$ cat config.mk
export PLATFORM = ihp-sg13g2
export DESIGN_NAME = uart_link_ctrl
export DESIGN_NICKNAME = d
export VERILOG_FILES = /design/src/rtl/uart_link_ctrl.sv
export SDC_FILE = /design/constraint.sdc
export NUM_CORES = 1
export LEC_CHECK = 0
export BUFFER_PORTS_ARGS = -buffer_cell sg13g2_buf_2
export CAP_MARGIN = 20
export CORE_MARGIN = 25
export CORE_UTILIZATION = 45
export CTS_BUF_LIST = sg13g2_buf_16
export DETAILED_ROUTE_END_ITERATION = 8
export PLACE_DENSITY = 0.87
export SLEW_MARGIN = 25
export SYNTH_ARGS = -nofsm -noshare
export SYNTH_HDL_FRONTEND = slang
export SYNTH_SLANG_ARGS = --single-unit
$ cat constraint.sdc
create_clock -name clk_100 -period 3.44 [get_ports clk_100]
set_input_delay 0.172 -clock clk_100 [delete_from_list [all_inputs] [get_ports clk_100]]
set_output_delay 0.172 -clock clk_100 [all_outputs]
set_load 0.1 [all_outputs]
$ cat src/rtl/uart_link_ctrl.sv
// Round-robin TX arbiter and one-byte RX holding register in front of a single uart.
// Optional busy-ack timeout: define UART_LINK_TIMEOUT_EN.
module uart_link_ctrl #(
  parameter int NREQ        = 4,
  parameter int ACK_TIMEOUT = 4096
) (
  input  logic              clk_100,
  input  logic              rst_n,
  input  logic [NREQ-1:0]   req,
  input  logic [8*NREQ-1:0] req_data,
  output logic [NREQ-1:0]   gnt,
  output logic              uart_send,
  output logic [7:0]        uart_data_in,
  input  logic              uart_busy,
  input  logic              uart_ready,
  input  logic [7:0]        uart_data_out,
  output logic              uart_clr,
  output logic              rx_valid,
  output logic [7:0]        rx_data,
  input  logic              rx_ack,
  output logic              rx_overrun,
  output logic              tx_err
);

  localparam int IDXW = $clog2(NREQ);

  localparam logic [1:0] T_IDLE  = 2'd0;
  localparam logic [1:0] T_SEND  = 2'd1;
  localparam logic [1:0] T_DRAIN = 2'd2;

  localparam logic [1:0] R_IDLE  = 2'd0;
  localparam logic [1:0] R_CLR   = 2'd1;
  localparam logic [1:0] R_WAIT  = 2'd2;

  logic            busy_meta_r;
  logic            busy_s;
  logic            ready_meta_r;
  logic            ready_s;
  logic [1:0]      tx_state_r;
  logic [1:0]      rx_state_r;
  logic [IDXW-1:0] last_r;
  logic [IDXW-1:0] pick_idx_s;
  logic            pick_found_s;
  logic [NREQ-1:0] gnt_r;
  logic            uart_send_r;
  logic [7:0]      uart_data_in_r;
  logic            tx_err_r;
  logic            uart_clr_r;
  logic            rx_valid_r;
  logic [7:0]      rx_data_r;
  logic            rx_overrun_r;

`ifdef UART_LINK_TIMEOUT_EN
  localparam int CNT_W = $clog2(ACK_TIMEOUT + 1);
  logic [CNT_W-1:0] tmo_cnt_r;
`endif

  // First requesting index after l, wrapping; returns {found, index}.
  function automatic logic [IDXW:0] rr_pick(input logic [NREQ-1:0] r, input logic [IDXW-1:0] l);
    logic [IDXW:0] res;
    int            idx;
    res = {(IDXW+1){1'b0}};
    for (int k = NREQ; k >= 1; k--) begin
      idx = (int'(l) + k) % NREQ;
      if (r[idx]) begin
        res = {1'b1, idx[IDXW-1:0]};
      end
    end
    return res;
  endfunction

  // Round-robin selection for the next grant.
  always_comb begin
    {pick_found_s, pick_idx_s} = rr_pick(req, last_r);
  end

  // Two-flop synchronizers for the uart status lines.
  always_ff @(posedge clk_100 or negedge rst_n) begin
    if (!rst_n) begin
      busy_meta_r  <= 1'b0;
      busy_s       <= 1'b0;
      ready_meta_r <= 1'b0;
      ready_s      <= 1'b0;
    end else begin
      busy_meta_r  <= uart_busy;
      busy_s       <= busy_meta_r;
      ready_meta_r <= uart_ready;
      ready_s      <= ready_meta_r;
    end
  end

  // TX sequencing: grant, hold send until busy seen, wait for busy to clear.
  always_ff @(posedge clk_100 or negedge rst_n) begin
    if (!rst_n) begin
      tx_state_r     <= T_IDLE;
      last_r         <= IDXW'(NREQ - 1);
      gnt_r          <= {NREQ{1'b0}};
      uart_send_r    <= 1'b0;
      uart_data_in_r <= 8'h00;
      tx_err_r       <= 1'b0;
`ifdef UART_LINK_TIMEOUT_EN
      tmo_cnt_r      <= {CNT_W{1'b0}};
`endif
    end else begin
      gnt_r    <= {NREQ{1'b0}};
      tx_err_r <= 1'b0;
      case (tx_state_r)
        T_IDLE: begin
          if (!busy_s && pick_found_s) begin
            gnt_r          <= NREQ'(1'b1) << pick_idx_s;
            uart_data_in_r <= req_data[8*pick_idx_s +: 8];
            last_r         <= pick_idx_s;
            uart_send_r    <= 1'b1;
            tx_state_r     <= T_SEND;
`ifdef UART_LINK_TIMEOUT_EN
            tmo_cnt_r      <= {CNT_W{1'b0}};
`endif
          end
        end
        T_SEND: begin
          if (busy_s) begin
            uart_send_r <= 1'b0;
            tx_state_r  <= T_DRAIN;
          end
`ifdef UART_LINK_TIMEOUT_EN
          // Byte is abandoned; last_r keeps its advance so the next requester goes first.
          else if (tmo_cnt_r == CNT_W'(ACK_TIMEOUT - 1)) begin
            uart_send_r <= 1'b0;
            tx_err_r    <= 1'b1;
            tx_state_r  <= T_IDLE;
          end else begin
            tmo_cnt_r <= tmo_cnt_r + CNT_W'(1);
          end
`endif
        end
        T_DRAIN: begin
          if (!busy_s) begin
            tx_state_r <= T_IDLE;
          end
        end
        default: begin
          uart_send_r <= 1'b0;
          tx_state_r  <= T_IDLE;
        end
      endcase
    end
  end

  // RX capture, one-cycle clr, and wait for ready to fall before re-arming.
  always_ff @(posedge clk_100 or negedge rst_n) begin
    if (!rst_n) begin
      rx_state_r   <= R_IDLE;
      uart_clr_r   <= 1'b0;
      rx_valid_r   <= 1'b0;
      rx_data_r    <= 8'h00;
      rx_overrun_r <= 1'b0;
    end else begin
      rx_overrun_r <= 1'b0;
      if (rx_valid_r && rx_ack) begin
        rx_valid_r <= 1'b0;
      end
      case (rx_state_r)
        R_IDLE: begin
          if (ready_s) begin
            rx_data_r    <= uart_data_out;
            rx_valid_r   <= 1'b1;
            rx_overrun_r <= rx_valid_r & ~rx_ack;
            rx_state_r   <= R_CLR;
          end
        end
        R_CLR: begin
          uart_clr_r <= 1'b1;
          rx_state_r <= R_WAIT;
        end
        R_WAIT: begin
          uart_clr_r <= 1'b0;
          if (!ready_s) begin
            rx_state_r <= R_IDLE;
          end
        end
        default: begin
          uart_clr_r <= 1'b0;
          rx_state_r <= R_IDLE;
        end
      endcase
    end
  end

  assign gnt          = gnt_r;
  assign uart_send    = uart_send_r;
  assign uart_data_in = uart_data_in_r;
  assign tx_err       = tx_err_r;
  assign uart_clr     = uart_clr_r;
  assign rx_valid     = rx_valid_r;
  assign rx_data      = rx_data_r;
  assign rx_overrun   = rx_overrun_r;

endmodule
# == Word-level counts from Yosys, hierarchy flattened ==
# Cells that the tools add are included.
# totals
regBits,34
latchBits,0
mem_bits_rw,0
romBits,0
input_bits,49
output_inout_bits,25
word_cells,88
mem_count,0
# classes
add_sub_neg,4
multipliers,0
div,0
order_cmp,4
n_eq_ne,9
shifts,2
n_mux,34
n_bitwise,7
reduce_logical,14
# op_table
cell,n
$shiftx A32 B6 Y8,1
$lt A3 B4 Y1 const B,4
$mux W1,15
$mux W3,4
$pmux W2 S3,2
$mux W2,5
$ne A2 B2 Y1 const B,5
$bmux W1 S2,4
$mux W4,2
$reduce_or A2 Y1,4
$reduce_and A2 Y1,3
$reduce_and A3 Y1,2
$add A2 B1 Y2 const B,2
$add A2 B2 Y2 const B,2
$and A1 B1 Y1 const A,4
$eq A2 B1 Y1 const B,2
$eq A2 B2 Y1 const B,2
$logic_not A2 Y1,2
$shl A1 B2 Y4 const A,1
$pmux W1 S3,1
$logic_and A1 B1 Y1,2
$not A1 Y1,2
$pmux W1 S2,1
$and A1 B1 Y1,1
$logic_not A1 Y1,1

# == Depth between registers and ports, before layout ==
# Gate-level depths: netlist of the first run.
# logic_depth
ltp_word,13
ltp_mapped,7
depth_no_buf,6

# == Worst setup path after synthesis of the first run ==
# OpenSTA, ideal clock, no wires.
# synth_path
path_type,register to register
start,register last_r[0]
end,register uart_data_in_r[0] (netlist: uart_data_in[0])
setup_ns,0.121
t_arrival_ns,1.091
required_ns,3.319
setup_slack_ns,2.228
stages_incl_launch_ff,8
path_buffers,1
synth_period_minus_slack_ns,1.212
path_cell_list,dfrbpq_1 and2_1 a21o_1 a221oi_1 buf_8 mux2_1 a22oi_1 nand2_1
# synth_via
elab_chain_cells,10
elab_cells_between_ends,23
cone_classes,add/sub (4); shift (1); mux (16); reduce/logical (2)
# synth_rtl
element,line_no,rtl
start: declaration,41,logic [IDXW-1:0] last_r;
start signal: assignment,96,last_r <= IDXW'(NREQ - 1);
start signal: assignment,112,last_r <= pick_idx_s;
$add A2 B1 Y2,64,idx = (int'(l) + k) % NREQ;
$bmux W1 S2,65,if (r[idx]) begin
$mux W1 (implied by the code) (2 in series),65,
$mux W3 (3 in series),65,
$mux W3 *,65,
branches (longest 2 deep; another with $shiftx A32 B6 Y8),--,
end signal: assignment,111,uart_data_in_r <= req_data[8*pick_idx_s +: 8];
end: declaration,46,logic [7:0] uart_data_in_r;
# Every way passes the cells marked *. The select of a mux whose other input is x is not followed.
# A chain may end at the register's enable or synchronous reset.

# == Worst setup path after layout of the first run ==
# layout_path
start,register last_r[0]
end,register uart_data_in_r[7] (netlist: uart_data_in[7])
# The elaborated chain is that of the path after synthesis.

==> metrics.md, run 1 <==
| Metric | Value |
|---|---|
| Status | `finished clean` |
| Metal2 usage | `0.112` |
| Initial Utilization | `0.473` |
| WL final | `6200 um` |
| Grt peak-use layer | `Metal2` |
| Clock-pin slew on the worst setup and hold paths | `0.02 ns` |
| CP max FO | `8` |
| Net Count, Synth | `183` |
| Postcts setup bufs | `0` |
| Wire per inst | `27.4 um` |
| Pre-antenna DRT Iters | `4` |
| Most common cell after layout, fill and taps aside | `buf_2` |
| ANT cells | `0` |
| Hold Path Sink | `busy_meta_r` |
| Post-Synthesis Cells | `134` |
| Crit path time final | `1.78 ns` |
| Most frequent cells in the layout | `72 x buf_2, 34 x dfrbpq_1, 24 x mux2_1, 21 x nand2_1, 11 x inv_1` |
| Setup crit start kind | `flop` |
| Initial antenna violation count | `0` |
| Leak | `166 nW` |
| Peak Freq | `561 MHz` |
| Fin cells | `226` |
| Post-cts resize count | `0` |
| Global-route wire length before repair | `9120 um` |
| Maximum vdd drop | `0.00164 V` |
| Reg2reg end | `uart_data_in[7]` |
| Critical path data arrival time | `1.82 ns` |
| Largest net degree at the start of global routing | `9` |
| Vias/cell | `5.33` |
| Buffers added on ports | `72` |
| Top cells by area, synth | `dfrbpq_1 60%, mux2_1 16%, nand2_1 5.4%` |
| TAP cells | `0` |
| Root buf cell | `buf_16` |
| Antenna-violating nets left | `0` |
| Post-route cell area | `3900 um^2` |
| TritonCTS clock tree | `done` |
| Num CTS Buffers | `9` |
| Die area | `16600 um^2` |
| CTS Buffer Depth | `2` |
| FF/Latch Area | `1670 um^2` |
| Share of layout cells above drive strength 1 | `0.376` |
| Seq cells post-synth | `34` |
| Yosys top cell area share | `0.595` |
| Worst setup EP type | `flop` |
| Setup TNS | `0 ns` |
| Worst slew pin tran | `0.462 ns` |
| WL Metal2 | `2810 um` |
| Placed Area | `3450 um^2` |
| Routed Metal3 length | `3370 um` |
| MaxCap Viol Count | `0` |
| DP HPWL | `5140 um` |
| Max_slew headroom | `0.816` |
| Max-fanout violation count | `0` |
| Number of global-route vias before repair | `1350` |
| WL Metal4 | `16 um` |
| Internal reg-to-reg setup slack | `1.66 ns` |
| Fin nets | `271` |
| Syn avg cell area | `20.9 um^2` |
| Reg2Reg Depth | `8` |
| Row count | `20` |
| Fillers | `257` |
| Netlist cell types | `24` |
| Pwr dens | `516 nW/um^2` |
| Die Height | `129 um` |
| Worst skew pair latency | `0.16 ns` |
| Metal3 global-route usage | `0.102` |
| CTS Sinks | `34` |
| Metal4 Usage GRT | `0` |
| Area grow syn2layout | `39.2%` |
| Slew Limit Fails | `0` |
| Final Hold Fails | `0` |
| Multi-input logic area | `1030 um^2` |
| Post-Syn Area | `2800 um^2` |
| RSZ-0062 raised after global routing | `no` |
| Setup Skew | `0.00413 ns` |
| Min-Delay Path Depth | `1` |
| Final Util | `0.659` |
| H-Tree Depth | `3` |
| Area of the core | `5910 um^2` |
| Vias | `1205` |
| Ys Warns | `1` |
| Final setup vio count | `0` |
| Hold-fix buffers, CTS | `0` |
| Leading area contributor after synthesis | `dfrbpq_1` |
| Worst r2r src | `last_r[0]` |
| Worst Hold Class | `in -> reg` |
| Number of DRC markers in iteration 0 | `60` |
| Ports | `74` |
| DRC errors left | `0` |
| Final Cycle Share | `0.518` |
| Tot GR Track Use | `0.0534` |
| GP Congestion | `0.589` |
| Die span in x | `129 um` |
| Post-synthesis sequential area ratio | `0.595` |
| Kind of critical path | `reg -> reg` |
| HP Start | `uart_busy` |
| CP required | `3.47 ns` |
| Remaining Overflow, GRT | `0` |
| Placed cells | `211` |
## power by group
part / internal, mW / switching (mW) / total [mW]
combinational: 0.200 / 0.521 / 0.721
clock: 0.384 / 0.136 / 0.520
sequential: 0.720 / 0.0473 / 0.768
total: 1.30 / 0.704 / 2.01
## cell families (layout without fill, tap and decap cells)
logic type / after synthesis / count (layout) / synth area share
buf+inv: 10 / 102 / 0.0344
mux: 25 / 25 / 0.163
xor+xnor: 1 / 1 / 0.00519
flops: 34 / 34 / 0.595
compound gates: 15 / 15 / 0.0576
simple gates: 48 / 48 / 0.142
other cells: 1 / 1 / 0.00259
## through the flow
| step | hold WS [ns] | total power, mW | setup WS [ns] |
|---|---|---|---|
| after detailed placement | 0.184 | 1.49 | 1.63 |
| after CTS | 0.0883 | 2.02 | 1.67 |
| final | 0.100 | 2.01 | 1.66 |
| after global placement | 0.185 | 1.48 | 1.70 |
| after floorplan | 0.184 | 1.35 | 2.23 |
| after global routing | 0.0848 | 2.08 | 1.50 |
## synthesized netlist by cell type
library cell  number
nor3_1             3
xor2_1             1
nor4_1             1
nand2_1           21
buf_1              3
a21o_1             1
nand3_1            1
mux2_1            24
and2_1             6
nand2b_2           1
a21oi_1            2
mux2_2             1
a221oi_1           1
nor2_2             2
nand2b_1           4
or2_1              2
nor2_1             6
dfrbpq_1          34
buf_8              2
a22oi_1            9
tielo              1
nor2b_1            1
o21ai_1            2
inv_1              5
## cell type report
class | instances | share of cell area
timing repair buffer | 82 | 0.186
inverter | 5 | 0.00699
clock buffer | 9 | 0.105
multi-input combinational | 89 | 0.264
sequential | 34 | 0.428
tie | 1 | 0.00186
clock inverter | 6 | 0.00838
## registers in the layout, indices dropped and copies added, names as in the netlist
register      count
uart_data_in      8
rx_data           8
rx_state_r        2
uart_send         1
gnt               4
rx_overrun        1
ready_meta_r      1
last_r            2
ready_s           1
tx_state_r        2
busy_s            1
rx_valid          1
busy_meta_r       1
uart_clr          1
## layer usage
layer   up-vias  part of all wire
Metal3       10              0.54
Metal5        -                 0
Metal2      530              0.45
Metal1      665                 -
Metal4        0            0.0026
## how the worst max path moves through the flow
stage	from	endpoint	slack, ns	cells past startpoint
2_1_floorplan	last_r[0]	uart_data_in[0]	2.23	7
3_3_place_gp	req[1]	uart_data_in[0]	1.70	9
3_5_place_dp	req[1]	uart_data_in[0]	1.63	9
4_1_cts	last_r[0]	uart_data_in[7]	1.67	8
5_1_grt	last_r[0]	uart_data_in[7]	1.50	8
6_report	last_r[0]	uart_data_in[7]	1.66	8
## worst max-delay path: stages (launching register included)
cell	delay [ns]
dfrbpq_1	0.19
and2_1	0.09
a21o_1	0.10
a221oi_1	0.39
buf_1	0.28
buf_1	0.25
mux2_1	0.21
a22oi_1	0.08
nand2_1	0.08
No activity file was read; power rests on OpenSTA's default activity.
==> run 2: changes to the inputs <==
--- a/config.mk
+++ b/config.mk
@@ -5,6 +5,7 @@
 export SDC_FILE = /design/constraint.sdc
 export NUM_CORES = 1
 export LEC_CHECK = 0
+export ABC_AREA = 1
 export BUFFER_PORTS_ARGS = -buffer_cell sg13g2_buf_2
 export CAP_MARGIN = 20
 export CORE_MARGIN = 25
==> constraint.sdc (replaced) <==
create_clock -name clk_100 -period 1.6 [get_ports clk_100]
set_input_delay 0.08 -clock clk_100 [delete_from_list [all_inputs] [get_ports clk_100]]
set_output_delay 0.08 -clock clk_100 [all_outputs]
set_load 0.1 [all_outputs]
==> run 2 against run 1 <==
- global-route usage up 0.39 points
- fmax up 23%
- worst hold slack got worse by 0.084 ns
- highest routed layer unchanged
- via count rose by 39%
- routed wire length grew 26%
- cell area grew 15%
- die area rose by 13%
- worst setup slack worse by 1.5 ns
- count of clock-buffer cells in the layout is the same
- flip-flop and latch count did not move
==> metrics.md, run 2 <==
| Metric | Value |
|---|---|
| Num CTS Buffers | `9 (unchanged)` |
| Remaining Overflow, GRT | `0 (unchanged)` |
| Worst Hold Class | `in -> reg` |
| Pwr dens | `1210 nW/um^2 (+130%)` |
| Grt peak-use layer | `Metal2` |
| Multi-input logic area | `1400 um^2 (+36%)` |
| WL final | `7820 um (+26%)` |
| Syn avg cell area | `15.3 um^2 (-27%)` |
| Largest net degree at the start of global routing | `9 (unchanged)` |
| Vias | `1674 (+39%)` |
| Buffers added on ports | `72 (unchanged)` |
| Max_slew headroom | `0.908 (+0.0922)` |
| Most frequent cell after synthesis | `nand2_1` |
| Ports | `74 (unchanged)` |
| Most common cell after layout, fill and taps aside | `buf_2` |
| Top cells by area, synth | `dfrbpq_1 49%, nand2_1 9.8%, nand3_1 9.0%` |
| CTS Buffer Depth | `2 (unchanged)` |
| Synth Flop Type | `dfrbpq_1` |
| Worst path cell trace | `buf_1 -> nand2_1 -> nand2_2 -> nand2_1 -> nand2_1 -> nand2_2 -> nand3_1 -> nand2_2 -> buf_2 -> nand2b_2 -> nand3_1 -> nand2_1 -> nand2_1 -> nand2_1` |
| Metal2 usage | `0.163 (+0.0510)` |
| Reg2Reg Depth | `14 (+6)` |
| CTS Sinks | `34 (unchanged)` |
| Crit path time final | `1.44 ns (-0.339 ns)` |
| Setup Skew | `0.00127 ns (-0.00286 ns)` |
| Metal3 global-route usage | `0.0760 (-0.0260)` |
| Hold Path Sink | `ready_meta_r` |
| Area of the core | `7190 um^2 (+21%)` |
| RSZ-0062 raised after global routing | `no` |
| Initial antenna violation count | `0 (unchanged)` |
| Top delay family on crit path | `simple AND/OR/NAND/NOR gates` |
| Final Hold Fails | `0 (unchanged)` |
| Post-Synthesis Cells | `224 (+67%)` |
| Initial Utilization | `0.477 (+0.00351)` |
| Worst path bufs/invs | `2 (unchanged)` |
| Vias/cell | `5.25 (-1.6%)` |
| Yosys top cell area share | `0.486 (-0.109)` |
| TritonCTS clock tree | `done` |
| Final setup vio count | `0 (unchanged)` |
| Max-fanout violation count | `0 (unchanged)` |
| Share of layout cells above drive strength 1 | `0.342 (-0.0344)` |
| Worst skew pair latency | `0.16 ns (about the same)` |
| Final Util | `0.623 (-0.0351)` |
| Number of DRC markers in iteration 0 | `87 (+45%)` |
| Die span in x | `137 um (+6.5%)` |
| Fillers | `368 (+43%)` |
| ANT cells | `0 (unchanged)` |
| Net Count, Synth | `273 (+49%)` |
| Critical path data arrival time | `1.48 ns (-0.34 ns)` |
| Maximum vdd drop | `0.00760 V (+360%)` |
| Worst r2r src | `last_r[0]` |
| Root buf cell | `buf_16` |
| Pre-antenna DRT Iters | `4 (unchanged)` |
| Setup TNS | `0 ns (unchanged)` |
| Metal4 Usage GRT | `0 (unchanged)` |
| Hold-fix buffers, CTS | `0 (unchanged)` |
| TAP cells | `0 (unchanged)` |
| Status | `finished clean` |
| Fin nets | `364 (+34%)` |
| DRC errors left | `0 (unchanged)` |
| Crit path top cell by count | `nand2_1` |
| Leading area contributor after synthesis | `dfrbpq_1` |
| Global-route wire length before repair | `12200 um (+34%)` |
| Tot GR Track Use | `0.0573 (+0.00386)` |
| CP required | `1.64 ns (-1.83 ns)` |
| Wire per inst | `24.5 um (-11%)` |
| HP Start | `uart_ready` |
| Kind of critical path | `reg -> reg` |
| Netlist cell types | `25 (+4.2%)` |
| Worst setup EP type | `flop` |
| Final Cycle Share | `0.903 (+0.385)` |
| Post-synthesis sequential area ratio | `0.486 (-0.109)` |
| Area grow syn2layout | `30.8%` |
| CP max FO | `8 (unchanged)` |
| Slew Limit Fails | `0 (unchanged)` |
| Leak | `206 nW (+24%)` |
| H-Tree Depth | `3 (unchanged)` |
| GP Congestion | `0.534 (-9.2%)` |
| Critical path's largest stage delay | `0.27 ns (-0.12 ns)` |
| Critical-path cell with the highest stage delay | `dfrbpq_2` |
| Clock-pin slew on the worst setup and hold paths | `0.02 ns (about the same)` |
| Peak Freq | `692 MHz (+23%)` |
| Number of global-route vias before repair | `1721 (+27%)` |
| Min-Delay Path Depth | `1 (unchanged)` |
| Reg2reg end | `uart_data_in[7]` |
| Setup crit start kind | `flop` |
| Ys Warns | `1 (unchanged)` |
| Seq cells post-synth | `34 (unchanged)` |
| Die area | `18800 um^2 (+13%)` |
| Top post-synthesis cells by count | `46 x nand2_1, 34 x dfrbpq_1, 34 x nand3_1` |
| Row count | `22 (+10%)` |
| Most frequent cells in the layout | `74 x buf_2, 46 x nand2_1, 36 x inv_1, 34 x nand3_1, 33 x dfrbpq_1` |
| Internal reg-to-reg setup slack | `0.16 ns (-1.50 ns)` |
| FF/Latch Area | `1670 um^2 (+0.11%)` |
| Worst slew pin tran | `0.230 ns (-0.231 ns)` |
| Post-Syn Area | `3420 um^2 (+22%)` |
| DP HPWL | `6240 um (+21%)` |
| MaxCap Viol Count | `0 (unchanged)` |
| Die Height | `137 um (+6.5%)` |
| Antenna-violating nets left | `0 (unchanged)` |
==> run 2: cell types whose count changed after synthesis, moves of 3 or more <==
cell,delta
nand2b_1,+8
a22oi_1,-8
nand2_1,+25
nand2_2,+12
and2_1,-5
o21ai_1,+3
nand2b_2,+6
nand3_1,+33
nor2_1,+3
inv_1,+25
mux2_1,-16
==> run 2: what timing repair did <==
action,4_1_cts,5_1_grt
setup endpoints to repair,0,8
resized for setup,0,1
setup buffers,0,0
==> run 2: final cells by class <==
type / instances / area share
sequential: 34 / 0.372
multi-input combinational: 148 / 0.311
timing repair buffer: 89 / 0.174
clock buffer: 9 / 0.0911
inverter: 32 / 0.0421
clock inverter: 6 / 0.00729
tie: 1 / 0.00162
==> run 2: cells by family after synthesis <==
kind of cell / Yosys count / share of synthesized area
DFF: 34 / 0.486
buffers and inverters: 41 / 0.104
xor gates and xnor gates: 2 / 0.00848
AOI/OAI and AO/OA: 10 / 0.0270
muxes: 8 / 0.0424
and+or+nand+nor: 128 / 0.330
other: 1 / 0.00212
==> run 2: where the power goes <==
group	internal, mW	switching (mW)	total [mW]
Clock	0.826	0.296	1.12
Sequential	1.62	0.139	1.76
Combinational	0.701	1.82	2.52
Total	3.15	2.25	5.40
==> run 2: worst max path at each step <==
stage	start	slack (ns)	cells after the start	to
floorplan	last_r[0]	0.40	14	uart_data_in[0]
global placement	last_r[0]	0.19	14	uart_data_in[7]
detailed placement	last_r[0]	0.09	14	uart_data_in[7]
CTS	last_r[0]	0.07	14	uart_data_in[7]
global route	last_r[0]	0.03	14	uart_data_in[2]
finish	last_r[0]	0.16	14	uart_data_in[7]
==> run 2: layer usage <==
layer / up-vias / routed length, um
Metal5: - / 0
Metal4: 0 / 59
Metal3: 18 / 2980
Metal2: 748 / 4780
Metal1: 908 / -
==> run 2: per-stage QoR <==
step                cells  power, mW  setup slack [ns]  hold WS, ns  cell area, um^2
finish                319       5.40             0.155       0.0167             4480
global route          319       5.70            0.0284       0.0113             4480
global placement      304       4.21             0.193        0.172             4040
CTS                   319       5.42            0.0718      0.00990             4480
detailed placement    304       4.27            0.0866        0.177             4040
floorplan             224       3.87             0.400        0.112             3420
==> run 3: changes to the inputs <==
--- a/config.mk
+++ b/config.mk
@@ -7,10 +7,9 @@
 export LEC_CHECK = 0
 export ABC_AREA = 1
 export BUFFER_PORTS_ARGS = -buffer_cell sg13g2_buf_2
-export CAP_MARGIN = 20
+export CAP_MARGIN = 10
 export CORE_MARGIN = 25
 export CORE_UTILIZATION = 45
-export CTS_BUF_LIST = sg13g2_buf_16
 export DETAILED_ROUTE_END_ITERATION = 8
 export PLACE_DENSITY = 0.87
 export SLEW_MARGIN = 25
==> run 3 against run 2 <==
- fmax is 0.30% lower
- die area stayed put
- clock skew rose by 0.0035 ns
- combinational power hardly changed
- worst setup slack worse by 0.0043 ns
- non-clock buffer count grew 3
- via count hardly changed
- cell count increased by 0.94%
- sequential power barely moved
- global-route usage is 0.10 points lower
- critical endpoint unchanged
==> metrics.md, run 3 (synthesized netlist as in run 2, its figures left out) <==
| Metric | Value |
|---|---|
| Status | `finished clean` |
| CTS Buffer Depth | `2 (unchanged)` |
| Die Height | `137 um (unchanged)` |
| Area of the core | `7190 um^2 (unchanged)` |
| Postcts setup bufs | `0 (unchanged)` |
| Kind of critical path | `reg -> reg` |
| Setup TNS | `0 ns (unchanged)` |
| Setup crit start kind | `flop` |
| Antenna-violating nets left | `0 (unchanged)` |
| MaxCap Viol Count | `0 (unchanged)` |
| H-Tree Depth | `3 (unchanged)` |
| Worst slew pin tran | `0.231 ns (+0.000306 ns)` |
| Ports | `74 (unchanged)` |
| Final setup vio count | `0 (unchanged)` |
| Crit path top cell by count | `nand2_1` |
| Pwr dens | `1100 nW/um^2 (-8.6%)` |
| Remaining Overflow, GRT | `0 (unchanged)` |
| CP Depth | `14 (unchanged)` |
| Reg2reg end | `uart_data_in[7]` |
| CP max FO | `8 (unchanged)` |
| Tot Pwr | `4.69 mW (-13%)` |
| DRC errors left | `0 (unchanged)` |
| RSZ-0062 raised after global routing | `no` |
| Number of global-route vias before repair | `1749 (+1.6%)` |
| Largest net degree at the start of global routing | `9 (unchanged)` |
| Share of layout cells above drive strength 1 | `0.339 (-0.00318)` |
| TAP cells | `0 (unchanged)` |
| Top delay family on crit path | `simple AND/OR/NAND/NOR gates` |
| Number of DRC markers in iteration 0 | `96 (+10%)` |
| Root buf cell | `buf_4` |
| CP required | `1.69 ns (+0.05 ns)` |
| Area grow syn2layout | `24.2%` |
| Die area | `18800 um^2 (unchanged)` |
| FF/Latch Area | `1670 um^2 (unchanged)` |
| Clock-pin slew on the worst setup and hold paths | `0.04 ns (+0.02 ns)` |
| Leak | `209 nW (+1.6%)` |
| Global-route wire length before repair | `12000 um (-1.4%)` |
| TritonCTS clock tree | `done` |
| Critical path's largest stage delay | `0.28 ns (about the same)` |
| Worst r2r src | `last_r[0]` |
| Row count | `22 (unchanged)` |
| Wire per inst | `23.8 um (-3.0%)` |
| Final Hold Fails | `0 (unchanged)` |
| Internal reg-to-reg setup slack | `0.15 ns (about the same)` |
| Worst path bufs/invs | `2 (unchanged)` |
| Fillers | `399 (+8.4%)` |
| Setup Skew | `0.00476 ns (+0.00349 ns)` |
| Num CTS Buffers | `9 (unchanged)` |
| Worst Hold Class | `in -> reg` |
| Worst skew pair latency | `0.21 ns (+0.05 ns)` |
| GP Congestion | `0.534 (unchanged)` |
| Peak Freq | `690 MHz (-0.30%)` |
| Critical Path Start | `last_r[0]` |
| Worst setup path endpoint | `uart_data_in[7]` |
| Fin nets | `367 (+0.82%)` |
| Multi-input logic area | `1400 um^2 (unchanged)` |
| Vias | `1675 (+0.060%)` |
| Die span in x | `137 um (unchanged)` |
| Crit path time final | `1.45 ns (+0.00432 ns)` |
| Vias/cell | `5.20 (-0.87%)` |
| CTS Sinks | `34 (unchanged)` |
| Max-fanout violation count | `0 (unchanged)` |
| ANT cells | `0 (unchanged)` |
| Worst path cell trace | `buf_1 -> nand2_1 -> nand2_2 -> nand2_1 -> nand2_1 -> nand2_2 -> nand3_1 -> nand2_2 -> buf_2 -> nand2b_2 -> nand3_1 -> nand2_1 -> nand2_1 -> nand2_1` |
| Final Cycle Share | `0.906 (+0.00270)` |
| Worst setup EP type | `flop` |
| Reg2Reg Depth | `14 (unchanged)` |
| Initial Utilization | `0.477 (unchanged)` |
| Maximum vdd drop | `0.00749 V (-1.3%)` |
| Most common cell after layout, fill and taps aside | `buf_2` |
| Critical-path cell with the highest stage delay | `dfrbpq_2` |
| Critical path data arrival time | `1.54 ns (+0.06 ns)` |
| Most frequent cells in the layout | `74 x buf_2, 46 x nand2_1, 36 x inv_1, 34 x nand3_1, 33 x dfrbpq_1` |
| Pre-antenna DRT Iters | `4 (unchanged)` |
| DP HPWL | `6240 um (unchanged)` |
| Max_slew headroom | `0.908 (about the same)` |
| Min-Delay Path Depth | `2 (+1)` |
| Tot GR Track Use | `0.0562 (-0.00104)` |
| WL final | `7660 um (-2.0%)` |
| Initial antenna violation count | `0 (unchanged)` |
| Slew Limit Fails | `0 (unchanged)` |
| Buffers added on ports | `72 (unchanged)` |
run 3: changes by cell type in the layout (fill, tap and decap cells not counted):
cell	delta
dlygate4sd3_1	+3
buf_16	-9
buf_4	+9
run 3: stage by stage:
stage          hold WS [ns]  cell area (um^2)  setup WS [ns]  std cells  utilization
5_1_grt              0.0451              4250         0.0260        322        0.592
2_1_floorplan         0.112              3420          0.400        224            -
4_1_cts              0.0493              4250         0.0653        322        0.591
3_3_place_gp          0.172              4040          0.193        304        0.562
3_5_place_dp          0.177              4040         0.0866        304        0.562
6_report             0.0593              4250          0.151        322        0.592
run 3: layer usage:
metal	vias to the layer above	routed length, um	GRT usage
Metal1	916	-	-
Metal2	735	4590	0.155
Metal3	24	2960	0.0786
Metal4	0	112	0
Metal5	-	0	0
run 3: area by class of cell:
type                    count  share of cell area
clock buffers               9              0.0307
clock inverters             6             0.00768
inverters                  32              0.0444
multi-input cells         148               0.328
flip-flops and latches     34               0.392
tie cells                   1             0.00171
repair buffers             92               0.195
run 3: worst min-delay path by stage:
stage                           startpoint      endpoint
after floorplan                  uart_busy   busy_meta_r
after detailed placement        uart_ready  ready_meta_r
final                     uart_data_out[7]    rx_data[7]
after global placement          uart_ready  ready_meta_r
after global routing      uart_data_out[2]    rx_data[2]
after CTS                 uart_data_out[4]    rx_data[4]
run 3: where the power goes:
| part | total [mW] | internal (mW) | switching (mW) |
|---|---|---|---|
| logic | 2.52 | 0.705 | 1.81 |
| registers | 1.75 | 1.62 | 0.137 |
| clock network | 0.416 | 0.217 | 0.199 |
| total | 4.69 | 2.54 | 2.15 |
run 3: timing repair:
action,CTS,global route
setup endpoints to repair,0,10
endpoints found under the hold margin,3,0
resized for setup,0,1
hold buffers,3,0
